**config.mk**
```make
export PLATFORM = asap7
export DESIGN_NAME = io_bus_arbiter
export DESIGN_NICKNAME = d
export VERILOG_FILES = /design/src/rtl/io_bus_arbiter.sv
export SDC_FILE = /design/constraint.sdc
export NUM_CORES = 1
export LEC_CHECK = 0
export ABC_AREA = 1
export BUFFER_PORTS_ARGS = -buffer_cell BUFx2_ASAP7_75t_R
export CAP_MARGIN = 0
export CORE_ASPECT_RATIO = 0.8
export CORE_MARGIN = 1
export CORE_UTILIZATION = 50
export CORNER = WC
export CTS_CLUSTER_SIZE = 24
export DETAILED_ROUTE_END_ITERATION = 7
export PLACE_DENSITY_LB_ADDON = 0.15
export SYNTH_ARGS = -nofsm -noshare
export SYNTH_HDL_FRONTEND = slang
export SYNTH_SLANG_ARGS = --single-unit
```
**constraint.sdc**
```tcl
# times in ps, capacitances in fF
create_clock -name clk -period 850 [get_ports clk]
set_clock_uncertainty 5 [all_clocks]
set_input_delay 42.5 -clock clk [delete_from_list [all_inputs] [get_ports clk]]
set_output_delay 42.5 -clock clk [all_outputs]
set_load 2 [all_outputs]
```
**src/rtl/io_bus_arbiter.sv**
```systemverilog
// Two-master single-word arbiter for the shared memory-mapped I/O bus.
// Define IO_ARB_FIXED_PRIO_EN to make m0 always win ties (default: round-robin).
module io_bus_arbiter #(
    parameter logic [31:0] IDLE_ADDR = 32'h0000_0000
) (
    input  logic        clk,
    input  logic        rst_n,
    input  logic        m0_req,
    input  logic [31:0] m0_addr,
    input  logic [31:0] m0_wdata,
    input  logic        m0_we,
    output logic        m0_ack,
    output logic [31:0] m0_rdata,
    input  logic        m1_req,
    input  logic [31:0] m1_addr,
    input  logic [31:0] m1_wdata,
    input  logic        m1_we,
    output logic        m1_ack,
    output logic [31:0] m1_rdata,
    output logic [31:0] bus_addr,
    output logic [31:0] bus_datain,
    output logic        bus_en,
    input  logic [31:0] bus_dataout
);

    typedef enum logic [1:0] {
        IDLE = 2'd0,
        GNT0 = 2'd1,
        GNT1 = 2'd2,
        ACK  = 2'd3
    } state_t;

    state_t state, state_nx;
    logic   last, last_nx;   // 1 = m1 was granted most recently
    logic   pick0;

    always_comb begin
        state_nx   = state;
        last_nx    = last;
        pick0      = 1'b0;
        bus_addr   = IDLE_ADDR;
        bus_datain = '0;
        bus_en     = 1'b0;
        case (state)
            IDLE: begin
                if (m0_req && m1_req) begin
`ifdef IO_ARB_FIXED_PRIO_EN
                    pick0 = 1'b1;
`else
                    pick0 = last;
`endif
                end else begin
                    pick0 = m0_req;
                end
                if (m0_req || m1_req) begin
                    state_nx = pick0 ? GNT0 : GNT1;
                    last_nx  = ~pick0;
                end
            end
            GNT0: begin
                bus_addr   = m0_addr;
                bus_datain = m0_wdata;
                bus_en     = m0_we;
                state_nx   = ACK;
            end
            GNT1: begin
                bus_addr   = m1_addr;
                bus_datain = m1_wdata;
                bus_en     = m1_we;
                state_nx   = ACK;
            end
            ACK:     state_nx = IDLE;
            default: state_nx = IDLE;
        endcase
    end

    // Acks and read data are registered at the edge closing the grant cycle.
    always_ff @(posedge clk or negedge rst_n) begin
        if (!rst_n) begin
            state    <= IDLE;
            last     <= 1'b1;
            m0_ack   <= 1'b0;
            m1_ack   <= 1'b0;
            m0_rdata <= '0;
            m1_rdata <= '0;
        end else begin
            state  <= state_nx;
            last   <= last_nx;
            m0_ack <= (state == GNT0);
            m1_ack <= (state == GNT1);
            if (state == GNT0) m0_rdata <= bus_dataout;
            if (state == GNT1) m1_rdata <= bus_dataout;
        end
    end

endmodule

```
==> results.json, run 1 <==
{
  "outcome": "finished, final reports clean",
  "rr_worst_depth": 5,
  "cts.path.max_buffers": 2,
  "period_share": 0.743,
  "critPathKind": "register to output pin",
  "grt_use_total": 0.119,
  "hold_viol": 0,
  "cts_tree": "done",
  "setup_viol": 0,
  "die_x_um": 14.7,
  "clockRootBuffer": "BUFx4",
  "crit_path_start_kind": "register",
  "synth_commonest_cells": "INVx1, DFFASRHQNx1, OAI21x1",
  "end_kind": "output pin",
  "grt_pass1_wl_um": 2750,
  "cts_made_buffers": 9,
  "dpl.hpwl_um": 1440,
  "slew_viol_final": 0,
  "drt-total-wl_um": 1730,
  "drc_errors": 0,
  "antenna_cells": 0,
  "r2r-end": "m1_rdata[7]",
  "clkSlewWorstSetupHoldPaths_ps": 32,
  "drt_first_iter_violations": 137,
  "p_leak_uw": 0.910,
  "final.min_clock_period_ps": 631,
  "ys_types": 15,
  "fillCellCount": 705,
  "worstHoldPathCells": 4,
  "io_pins": 297,
  "grt_max_degree": 49,
  "grt-ovfl-total": 0,
  "multiInputGateArea_um2": 24.7,
  "synthTopCellsByArea": "DFFASRHQNx1, INVx1, OAI22x1",
  "detail_route.vias_per_cell": 5.72,
  "rsz0062_at_grt": "false",
  "final_area_um2": 93.1,
  "areaGrowthSynthToFinish_pct": 43.7,
  "ys_async_sr_fraction": 1.00,
  "h-tree-depth": 3,
  "drv_cap": 0,
  "clk_latency_ps": 88,
  "fmaxAchievable_mhz": 1580,
  "initial_core_util": 0.511,
  "synth-seq-cells": 69,
  "timing.reg2reg.setup_slack_ps": 345,
  "relSlewSlack": 0.126,
  "cts_sinks": 69,
  "gp_congestion": 0.593,
  "pre_cts_slack_ps": 324,
  "ys.warnings.count": 1,
  "drtPass1Iterations": 4,
  "synth_top_area_cell": "DFFASRHQNx1",
  "worstMarginPinSlew_ps": 280,
  "r2r-start": "state[1]",
  "whs_ps": 5.35,
  "num_rows": 37,
  "p_per_area_mw_per_mm2": 5980,
  "portBuffers": 296,
  "required_ps": 803,
  "cts_setup_buffers": 0,
  "syn_area_per_cell_um2": 0.119,
  "finalNetCount": 1099,
  "hp-class": "primary input to register",
  "fin_ws_ps": 219,
  "drive_gt1_frac": 0.391,
  "fin_util": 0.735,
  "final_antenna_net_count": 0,
  "coreArea_um2": 127,
  "die_h_um": 12.2,
  "cts_resized": 0,
  "min_from": "bus_dataout[21]",
  "fp.dieArea_um2": 179,
  "ys.flop_type": "DFFASRHQNx1",
  "final-seq-area_um2": 26.2,
  "ir_drop_v": 0.00174,
  "synth_top_cell_area_share": 0.404,
  "vias": 5776,
  "tns_ps": 0,
  "yosysSeqAreaShare": 0.404,
  "yosysMostFrequentCell": "INVx1",
  "netlist_instances": 543,
  "hold_path_end": "m0_rdata[21]",
  "netlist_area_um2": 64.8,
  "routedWlPerCell_um": 1.71,
  "placed_area_um2": 88.8,
  "critical_path.max_fanout": 33,
  "cp.arrival_ps": 584,
  "grt_pass1_vias": 5860
}
==> placed cells by master (no fill, tap or decap) <==
| cell type | n |
|---|---|
| INVx1 | 235 |
| OAI22x1 | 65 |
| BUFx5 | 2 |
| DFFASRHQNx1 | 69 |
| BUFx10 | 3 |
| BUFx8 | 1 |
| NAND2x1 | 57 |
| BUFx4 | 9 |
| TIEHIx1 | 69 |
| BUFx3 | 3 |
| NAND2x2 | 12 |
| OAI21x1 | 68 |
| AOI21x1 | 1 |
| BUFx2 | 332 |
| BUFx6f | 2 |
| NOR2x1 | 5 |
| INVx2 | 2 |
==> kinds of logic (layout without fill, tap and decap cells) <==
logic type	Yosys count	in the layout	synth area share
AO/OA/AOI/OAI	134	134	0.270
buffers and inverters	265	589	0.215
flip-flops	69	69	0.404
other	1	69	0.000675
AND/OR/NAND/NOR	74	74	0.111
==> per-layer routing <==
| metal | vias up | global-route usage | wire [um] |
|---|---|---|---|
| M1 | 2273 | - | - |
| M2 | 2837 | 0.236 | 518 |
| M3 | 453 | 0.230 | 794 |
| M4 | 213 | 0.0628 | 237 |
| M5 | 0 | 0.0599 | 177 |
| M6 | 0 | 0 | 0 |
| M7 | - | 0 | 0 |
==> through the flow <==
stage,power [uW],instances
2_1_floorplan,414,611
3_3_place_gp,500,960
3_5_place_dp,506,960
4_1_cts,561,1008
5_1_grt,582,1009
6_report,557,1009
==> worst max-delay path, stage by stage, from the launching register on <==
cell	delay (ps)
DFFASRHQNx1	115
INVx2	32
NAND2x2	112
BUFx5	127
OAI22x1	41
BUFx2	44
==> how the worst max path moves through the flow <==
stage	from	endpoint	cells after the start
2_1_floorplan	state[1]	bus_addr[10]	5
3_3_place_gp	state[0]	bus_datain[9]	5
3_5_place_dp	state[0]	bus_datain[7]	5
4_1_cts	state[0]	bus_datain[12]	5
5_1_grt	state[1]	bus_datain[23]	5
6_report	state[0]	bus_datain[7]	5
==> where the power goes <==
| group | total, uW | switching (uW) | internal [uW] | leakage [uW] |
|---|---|---|---|---|
| Clock | 52.9 | 23.4 | 29.5 | 0.0309 |
| Sequential | 143 | 11.8 | 131 | 0.161 |
| Combinational | 361 | 218 | 143 | 0.718 |
==> flip-flops by register name, indices dropped and copies added (netlist names) <==
signal and cells:
last 1, m1_rdata 32, state 2, m0_ack 1, m0_rdata 32, m1_ack 1
==> cell type report <==
type	instances	share of cell area
clock buffer	13	0.0183
inverter	237	0.112
multi-input combinational	208	0.265
sequential	69	0.281
tap	74	0.0232
tie	69	0.0324
timing repair buffer	339	0.268
==> timing repair <==
action,in CTS,in global routing
hold endpoints to repair,109,2
hold buffers,35,1
setup endpoints to repair,0,0
No activity file was read; power rests on OpenSTA's default activity.
==> run 2: changes to the inputs <==
--- a/config.mk
+++ b/config.mk
@@ -10,7 +10,7 @@
 export CAP_MARGIN = 0
 export CORE_ASPECT_RATIO = 0.8
 export CORE_MARGIN = 1
-export CORE_UTILIZATION = 50
+export CORE_UTILIZATION = 42
 export CORNER = WC
 export CTS_CLUSTER_SIZE = 24
 export DETAILED_ROUTE_END_ITERATION = 7
==> constraint.sdc (replaced) <==
# times in ps, capacitances in fF
create_clock -name clk -period 540 [get_ports clk]
set_clock_uncertainty 5 [all_clocks]
set_input_delay 27 -clock clk [delete_from_list [all_inputs] [get_ports clk]]
set_output_delay 27 -clock clk [all_outputs]
set_load 2 [all_outputs]
==> run 2 against run 1 <==
Sequential cell count is the same. Combinational power grew 59%. Design area grew 3.9%. Sequential share of layout area shrank 1.1 points. Critical path type unchanged. Largest power group unchanged.
==> results.json, run 2 (synthesized netlist as in run 1, its figures left out) <==
{
  "mostFrequentLayoutCell": "BUFx2",
  "final_cell_mix": "BUFx2, INVx1, DFFASRHQNx1, TIEHIx1, OAI21x1",
  "drt_first_iter_violations": 108,
  "initial_core_util": 0.434,
  "vias": 6000,
  "drtPass1Iterations": 4,
  "cts_made_buffers": 9,
  "clk_latency_ps": 90,
  "grt_busiest_layer": "M2",
  "use_m2": 0.213,
  "drc_errors": 0,
  "hold_viol": 0,
  "power_frac_comb": 0.651,
  "power_switching_uw": 401,
  "setup_viol": 0,
  "cts_setup_buffers": 0,
  "num_rows": 40,
  "die_h_um": 13.1,
  "detail_route.vias_per_cell": 5.66,
  "fillCellCount": 853,
  "routedWlPerCell_um": 1.74,
  "portBuffers": 296,
  "drive_gt1_frac": 0.419,
  "fin_ws_ps": 16.9,
  "gp_congestion": 0.644,
  "grt_use_total": 0.109,
  "end_kind": "output pin",
  "top_regs": "m0_rdata (32), m1_rdata (32), state (2)",
  "p_leak_uw": 0.958,
  "outcome": "finished, final reports clean",
  "wl_m3_um": 837,
  "critPathKind": "register to output pin",
  "antenna_cells": 0,
  "h-tree-depth": 3,
  "coreArea_um2": 149,
  "clockRootBuffer": "BUFx4",
  "use_m4": 0.0569,
  "p_per_area_mw_per_mm2": 9130,
  "slew_viol_final": 0,
  "required_ps": 508,
  "ir_drop_v": 0.00311,
  "critical_path.max_fanout": 30,
  "cp.arrival_ps": 491,
  "pre_cts_slack_ps": 112,
  "p_seq_frac": 0.255,
  "worstMarginPinSlew_ps": 141,
  "wl_m4_um": 238,
  "areaGrowthSynthToFinish_pct": 49.3,
  "final_antenna_net_count": 0,
  "tns_ps": 0,
  "p_clk_frac": 0.095,
  "cts_sinks": 69,
  "grtUsagem3": 0.209,
  "period_share": 0.969,
  "grt_pass1_wl_um": 2910,
  "drt-total-wl_um": 1840,
  "grt_max_degree": 41,
  "clkSlewWorstSetupHoldPaths_ps": 32,
  "final.min_clock_period_ps": 523,
  "io_pins": 297,
  "die_x_um": 15.9,
  "finalNetCount": 1143,
  "crit_path_start_kind": "register",
  "wl_m2_um": 577,
  "rsz0062_at_grt": "false",
  "cts.path.max_buffers": 2,
  "fp.dieArea_um2": 208,
  "final_area_um2": 96.8,
  "dpl.hpwl_um": 1490,
  "hp-class": "primary input to register",
  "sw_frac_of_total": 0.454,
  "intPower_uw": 481,
  "finalPower_uw": 883,
  "drv_cap": 0,
  "placed_area_um2": 89.4,
  "cts_tree": "done",
  "grt-ovfl-total": 0,
  "relSlewSlack": 0.558,
  "fmaxAchievable_mhz": 1910,
  "grt_pass1_vias": 6115
}
-- run 2: critical path, stage by stage (launching register included) --
cell and delay, ps:
DFFASRHQNx1 115, INVx2 31, NAND2x2 66, BUFx6f 77
OAI22x1 39, BUFx2 44
-- run 2: worst paths after layout --
path,start,endpoint,slack (ps),cells past startpoint
max in group asynchronous,rst_n,m1_ack,445,5
setup reg to reg,state[0],m0_rdata[12],129,5
min in group asynchronous,rst_n,last,23,5
hold / removal,bus_dataout[22],m0_rdata[22],15,5
hold reg to reg,m1_rdata[24],m1_rdata[24],100,3
setup / recovery,state[0],bus_datain[5],17,5
-- run 2: stage by stage --
step            util  cells  hold WS [ps]
4_1_cts        0.648   1060          11.6
3_5_place_dp   0.599    971          62.4
2_1_floorplan      -    611         -20.8
5_1_grt        0.648   1060          12.6
6_report       0.648   1060          15.3
3_3_place_gp   0.599    971          61.3
-- run 2: cell type report --
cell class | count | area [um^2] | area share
inverter | 237 | 10.4 | 0.107
tie | 69 | 3.02 | 0.0312
sequential | 69 | 26.2 | 0.270
tap | 80 | 2.33 | 0.0241
clock buffer | 14 | 1.75 | 0.0181
timing repair buffer | 383 | 28.4 | 0.294
multi-input combinational | 208 | 24.7 | 0.255
-- run 2: routing by layer --
layer,share of wire,vias up
M1,-,2362
M2,0.31,2964
M3,0.45,448
M4,0.13,226
M5,0.10,0
M6,0,0
M7,0,-
-- run 2: what timing repair did --
action,in CTS,in global routing
hold endpoints to repair,108,0
hold buffers,75,0
endpoints found under the setup margin,0,26
-- run 2: power groups by stage --
stage	registers [uW]	clock network (uW)	logic, uW
2_1_floorplan	226	0	424
3_3_place_gp	228	0	563
3_5_place_dp	228	0	570
4_1_cts	225	85.3	581
5_1_grt	228	88.4	607
6_report	225	83.5	575
==> run 3: changes to the inputs <==
--- a/config.mk
+++ b/config.mk
@@ -5,12 +5,12 @@
 export SDC_FILE = /design/constraint.sdc
 export NUM_CORES = 1
 export LEC_CHECK = 0
-export ABC_AREA = 1
+export ABC_AREA = 0
 export BUFFER_PORTS_ARGS = -buffer_cell BUFx2_ASAP7_75t_R
 export CAP_MARGIN = 0
 export CORE_ASPECT_RATIO = 0.8
 export CORE_MARGIN = 1
-export CORE_UTILIZATION = 42
+export CORE_UTILIZATION = 39
 export CORNER = WC
 export CTS_CLUSTER_SIZE = 24
 export DETAILED_ROUTE_END_ITERATION = 7
==> run 3 against run 2 <==
Area after synthesis is 17% lower. Clock power is 6.9% lower. Non-clock buffer count is 38 lower. Critical endpoint is now bus_addr[10]. Global-route usage is 0.52 points higher. Core utilization is 3.2 points lower. Via count is 8.2% lower. Design area is 14% lower. Sequential share of layout area is 4.5 points higher. Power is 8.8% lower. First-iteration DRC count is 39% lower. Sequential cell count stayed put. Cell count is 20% lower.
==> results.json, run 3 <==
{
  "num_rows": 38,
  "clk_latency_ps": 89,
  "required_ps": 508,
  "r2r-end": "m1_rdata[20]",
  "yosysMostFrequentCell": "DFFASRHQNx1",
  "fin_ws_ps": 24.9,
  "die_x_um": 15.2,
  "rr_worst_depth": 4,
  "drt_first_iter_violations": 66,
  "power_switching_uw": 327,
  "syn_area_per_cell_um2": 0.142,
  "detail_route.vias_per_cell": 6.49,
  "io_pins": 297,
  "ys.warnings.count": 1,
  "cts_sinks": 69,
  "cts_made_buffers": 9,
  "cts_resized": 0,
  "fin_util": 0.616,
  "gp_congestion": 0.595,
  "clockRootBuffer": "BUFx4",
  "wl_m3_um": 746,
  "grt-ovfl-total": 0,
  "synth_top_area_cell": "DFFASRHQNx1",
  "grt_pass1_wl_um": 2730,
  "hp-class": "primary input to async pin",
  "r2r-start": "state[1]",
  "yosysSeqAreaShare": 0.484,
  "slew_viol_final": 0,
  "vias": 5507,
  "ir_drop_v": 0.00273,
  "clkSlewWorstSetupHoldPaths_ps": 32,
  "drtPass1Iterations": 2,
  "intPower_uw": 478,
  "grt_max_degree": 67,
  "antenna_cells": 0,
  "drt-total-wl_um": 1850,
  "tns_ps": 0,
  "sw_frac_of_total": 0.406,
  "hold_viol": 0,
  "finalNetCount": 936,
  "p_clk_frac": 0.096,
  "drc_errors": 0,
  "whs_ps": 5.18,
  "synth-seq-cells": 69,
  "synthTopCellsByArea": "DFFASRHQNx1, AO22x2, AND3x1",
  "initial_core_util": 0.402,
  "fmaxAchievable_mhz": 1940,
  "wl_m2_um": 602,
  "coreArea_um2": 135,
  "cts_tree": "done",
  "end_kind": "output pin",
  "p_leak_uw": 0.828,
  "fp.dieArea_um2": 190,
  "ys_async_sr_fraction": 1.00,
  "cp.arrival_ps": 483,
  "synth_top_cell_area_share": 0.484,
  "grt_use_total": 0.114,
  "mostFrequentLayoutCell": "BUFx2",
  "drive_gt1_frac": 0.531,
  "h-tree-depth": 3,
  "die_h_um": 12.5,
  "hold_buffers": 38,
  "p_seq_frac": 0.277,
  "period_share": 0.954,
  "worstMarginPinSlew_ps": 219,
  "ys_types": 20,
  "routedWlPerCell_um": 2.18,
  "setup_viol": 0,
  "critPathKind": "register to output pin",
  "top_regs": "m0_rdata (32), m1_rdata (32), state (2)",
  "areaGrowthSynthToFinish_pct": 53.4,
  "dpl.hpwl_um": 1430,
  "cts_setup_buffers": 0,
  "relSlewSlack": 0.315,
  "critical_path.max_fanout": 66,
  "drv_cap": 0,
  "final.min_clock_period_ps": 515,
  "finalPower_uw": 806,
  "timing.reg2reg.setup_slack_ps": 125,
  "final_cell_mix": "BUFx2, DFFASRHQNx1, TIEHIx1, INVx1, AND3x1",
  "outcome": "finished, final reports clean",
  "wl_m4_um": 286,
  "power_frac_comb": 0.627,
  "ys.flop_type": "DFFASRHQNx1",
  "synth_commonest_cells": "DFFASRHQNx1, INVx1, AND3x1",
  "grt_pass1_vias": 5455,
  "rsz0062_at_grt": "false",
  "netlist_instances": 380,
  "final_antenna_net_count": 0,
  "p_per_area_mw_per_mm2": 9720,
  "pre_cts_slack_ps": 132,
  "portBuffers": 296,
  "crit_path_start_kind": "register",
  "netlist_area_um2": 54.1,
  "cts.path.max_buffers": 2
}
-- run 3: cell types whose count changed after synthesis, sizes merged, moves of 6 or more --
cell   previous run  this run
AND3              0        63
AO21              0        62
AO22              0        65
BUF              28        34
INV             237        72
NAND2            69         3
OA21              0         6
OAI21            68         0
OAI22            65         0
-- run 3: area by class of cell --
cell class,count,area [um^2]
Fill cell,754,51.7
Multi-Input combinational cell,204,21.5
Tie cell,69,3.02
Tap cell,76,2.22
Sequential cell,69,26.2
Inverter,72,3.27
Timing Repair Buffer,345,25.2
Clock buffer,12,1.47
Clock inverter,1,0.0729
-- run 3: logic make-up after synthesis --
logic type      share of synthesized area
other cells                      0.000809
compound gates                      0.282
flops                               0.484
buf+inv                             0.118
simple gates                        0.115
-- run 3: power by group through the flow --
stage | sequential, uW | combinational (uW) | clock [uW]
after detailed placement | 227 | 501 | 0
final | 223 | 505 | 77.7
after global routing | 226 | 531 | 81.6
after global placement | 226 | 497 | 0
after CTS | 223 | 507 | 78.5
after floorplan | 222 | 355 | 0
-- run 3: stage by stage --
stage	instance area, um^2	instances
floorplan	57.1	448
global placement	78.6	797
detailed placement	78.6	797
CTS	82.9	848
global route	82.9	848
finish	82.9	848
-- run 3: per-layer routing --
metal / part of all wire / GRT usage
M7: 0 / 0
M6: 0 / 0
M4: 0.15 / 0.0664
M3: 0.40 / 0.206
M2: 0.33 / 0.240
M5: 0.12 / 0.0581
-- run 3: how the worst max path moves through the flow --
stage	slack, ps	endpoint	startpoint
finish	25	bus_addr[10]	state[1]
global route	4	bus_addr[10]	state[1]
CTS	28	bus_addr[10]	state[1]
detailed placement	132	bus_addr[0]	state[1]
global placement	141	bus_addr[17]	state[1]
floorplan	205	bus_datain[14]	state[0]
-- run 3: critical path, cell delays in order (launching register included) --
cell         delay [ps]
DFFASRHQNx1         138
INVx5                37
NAND2x2              21
INVx3                88
AO22x1               61
BUFx2                35
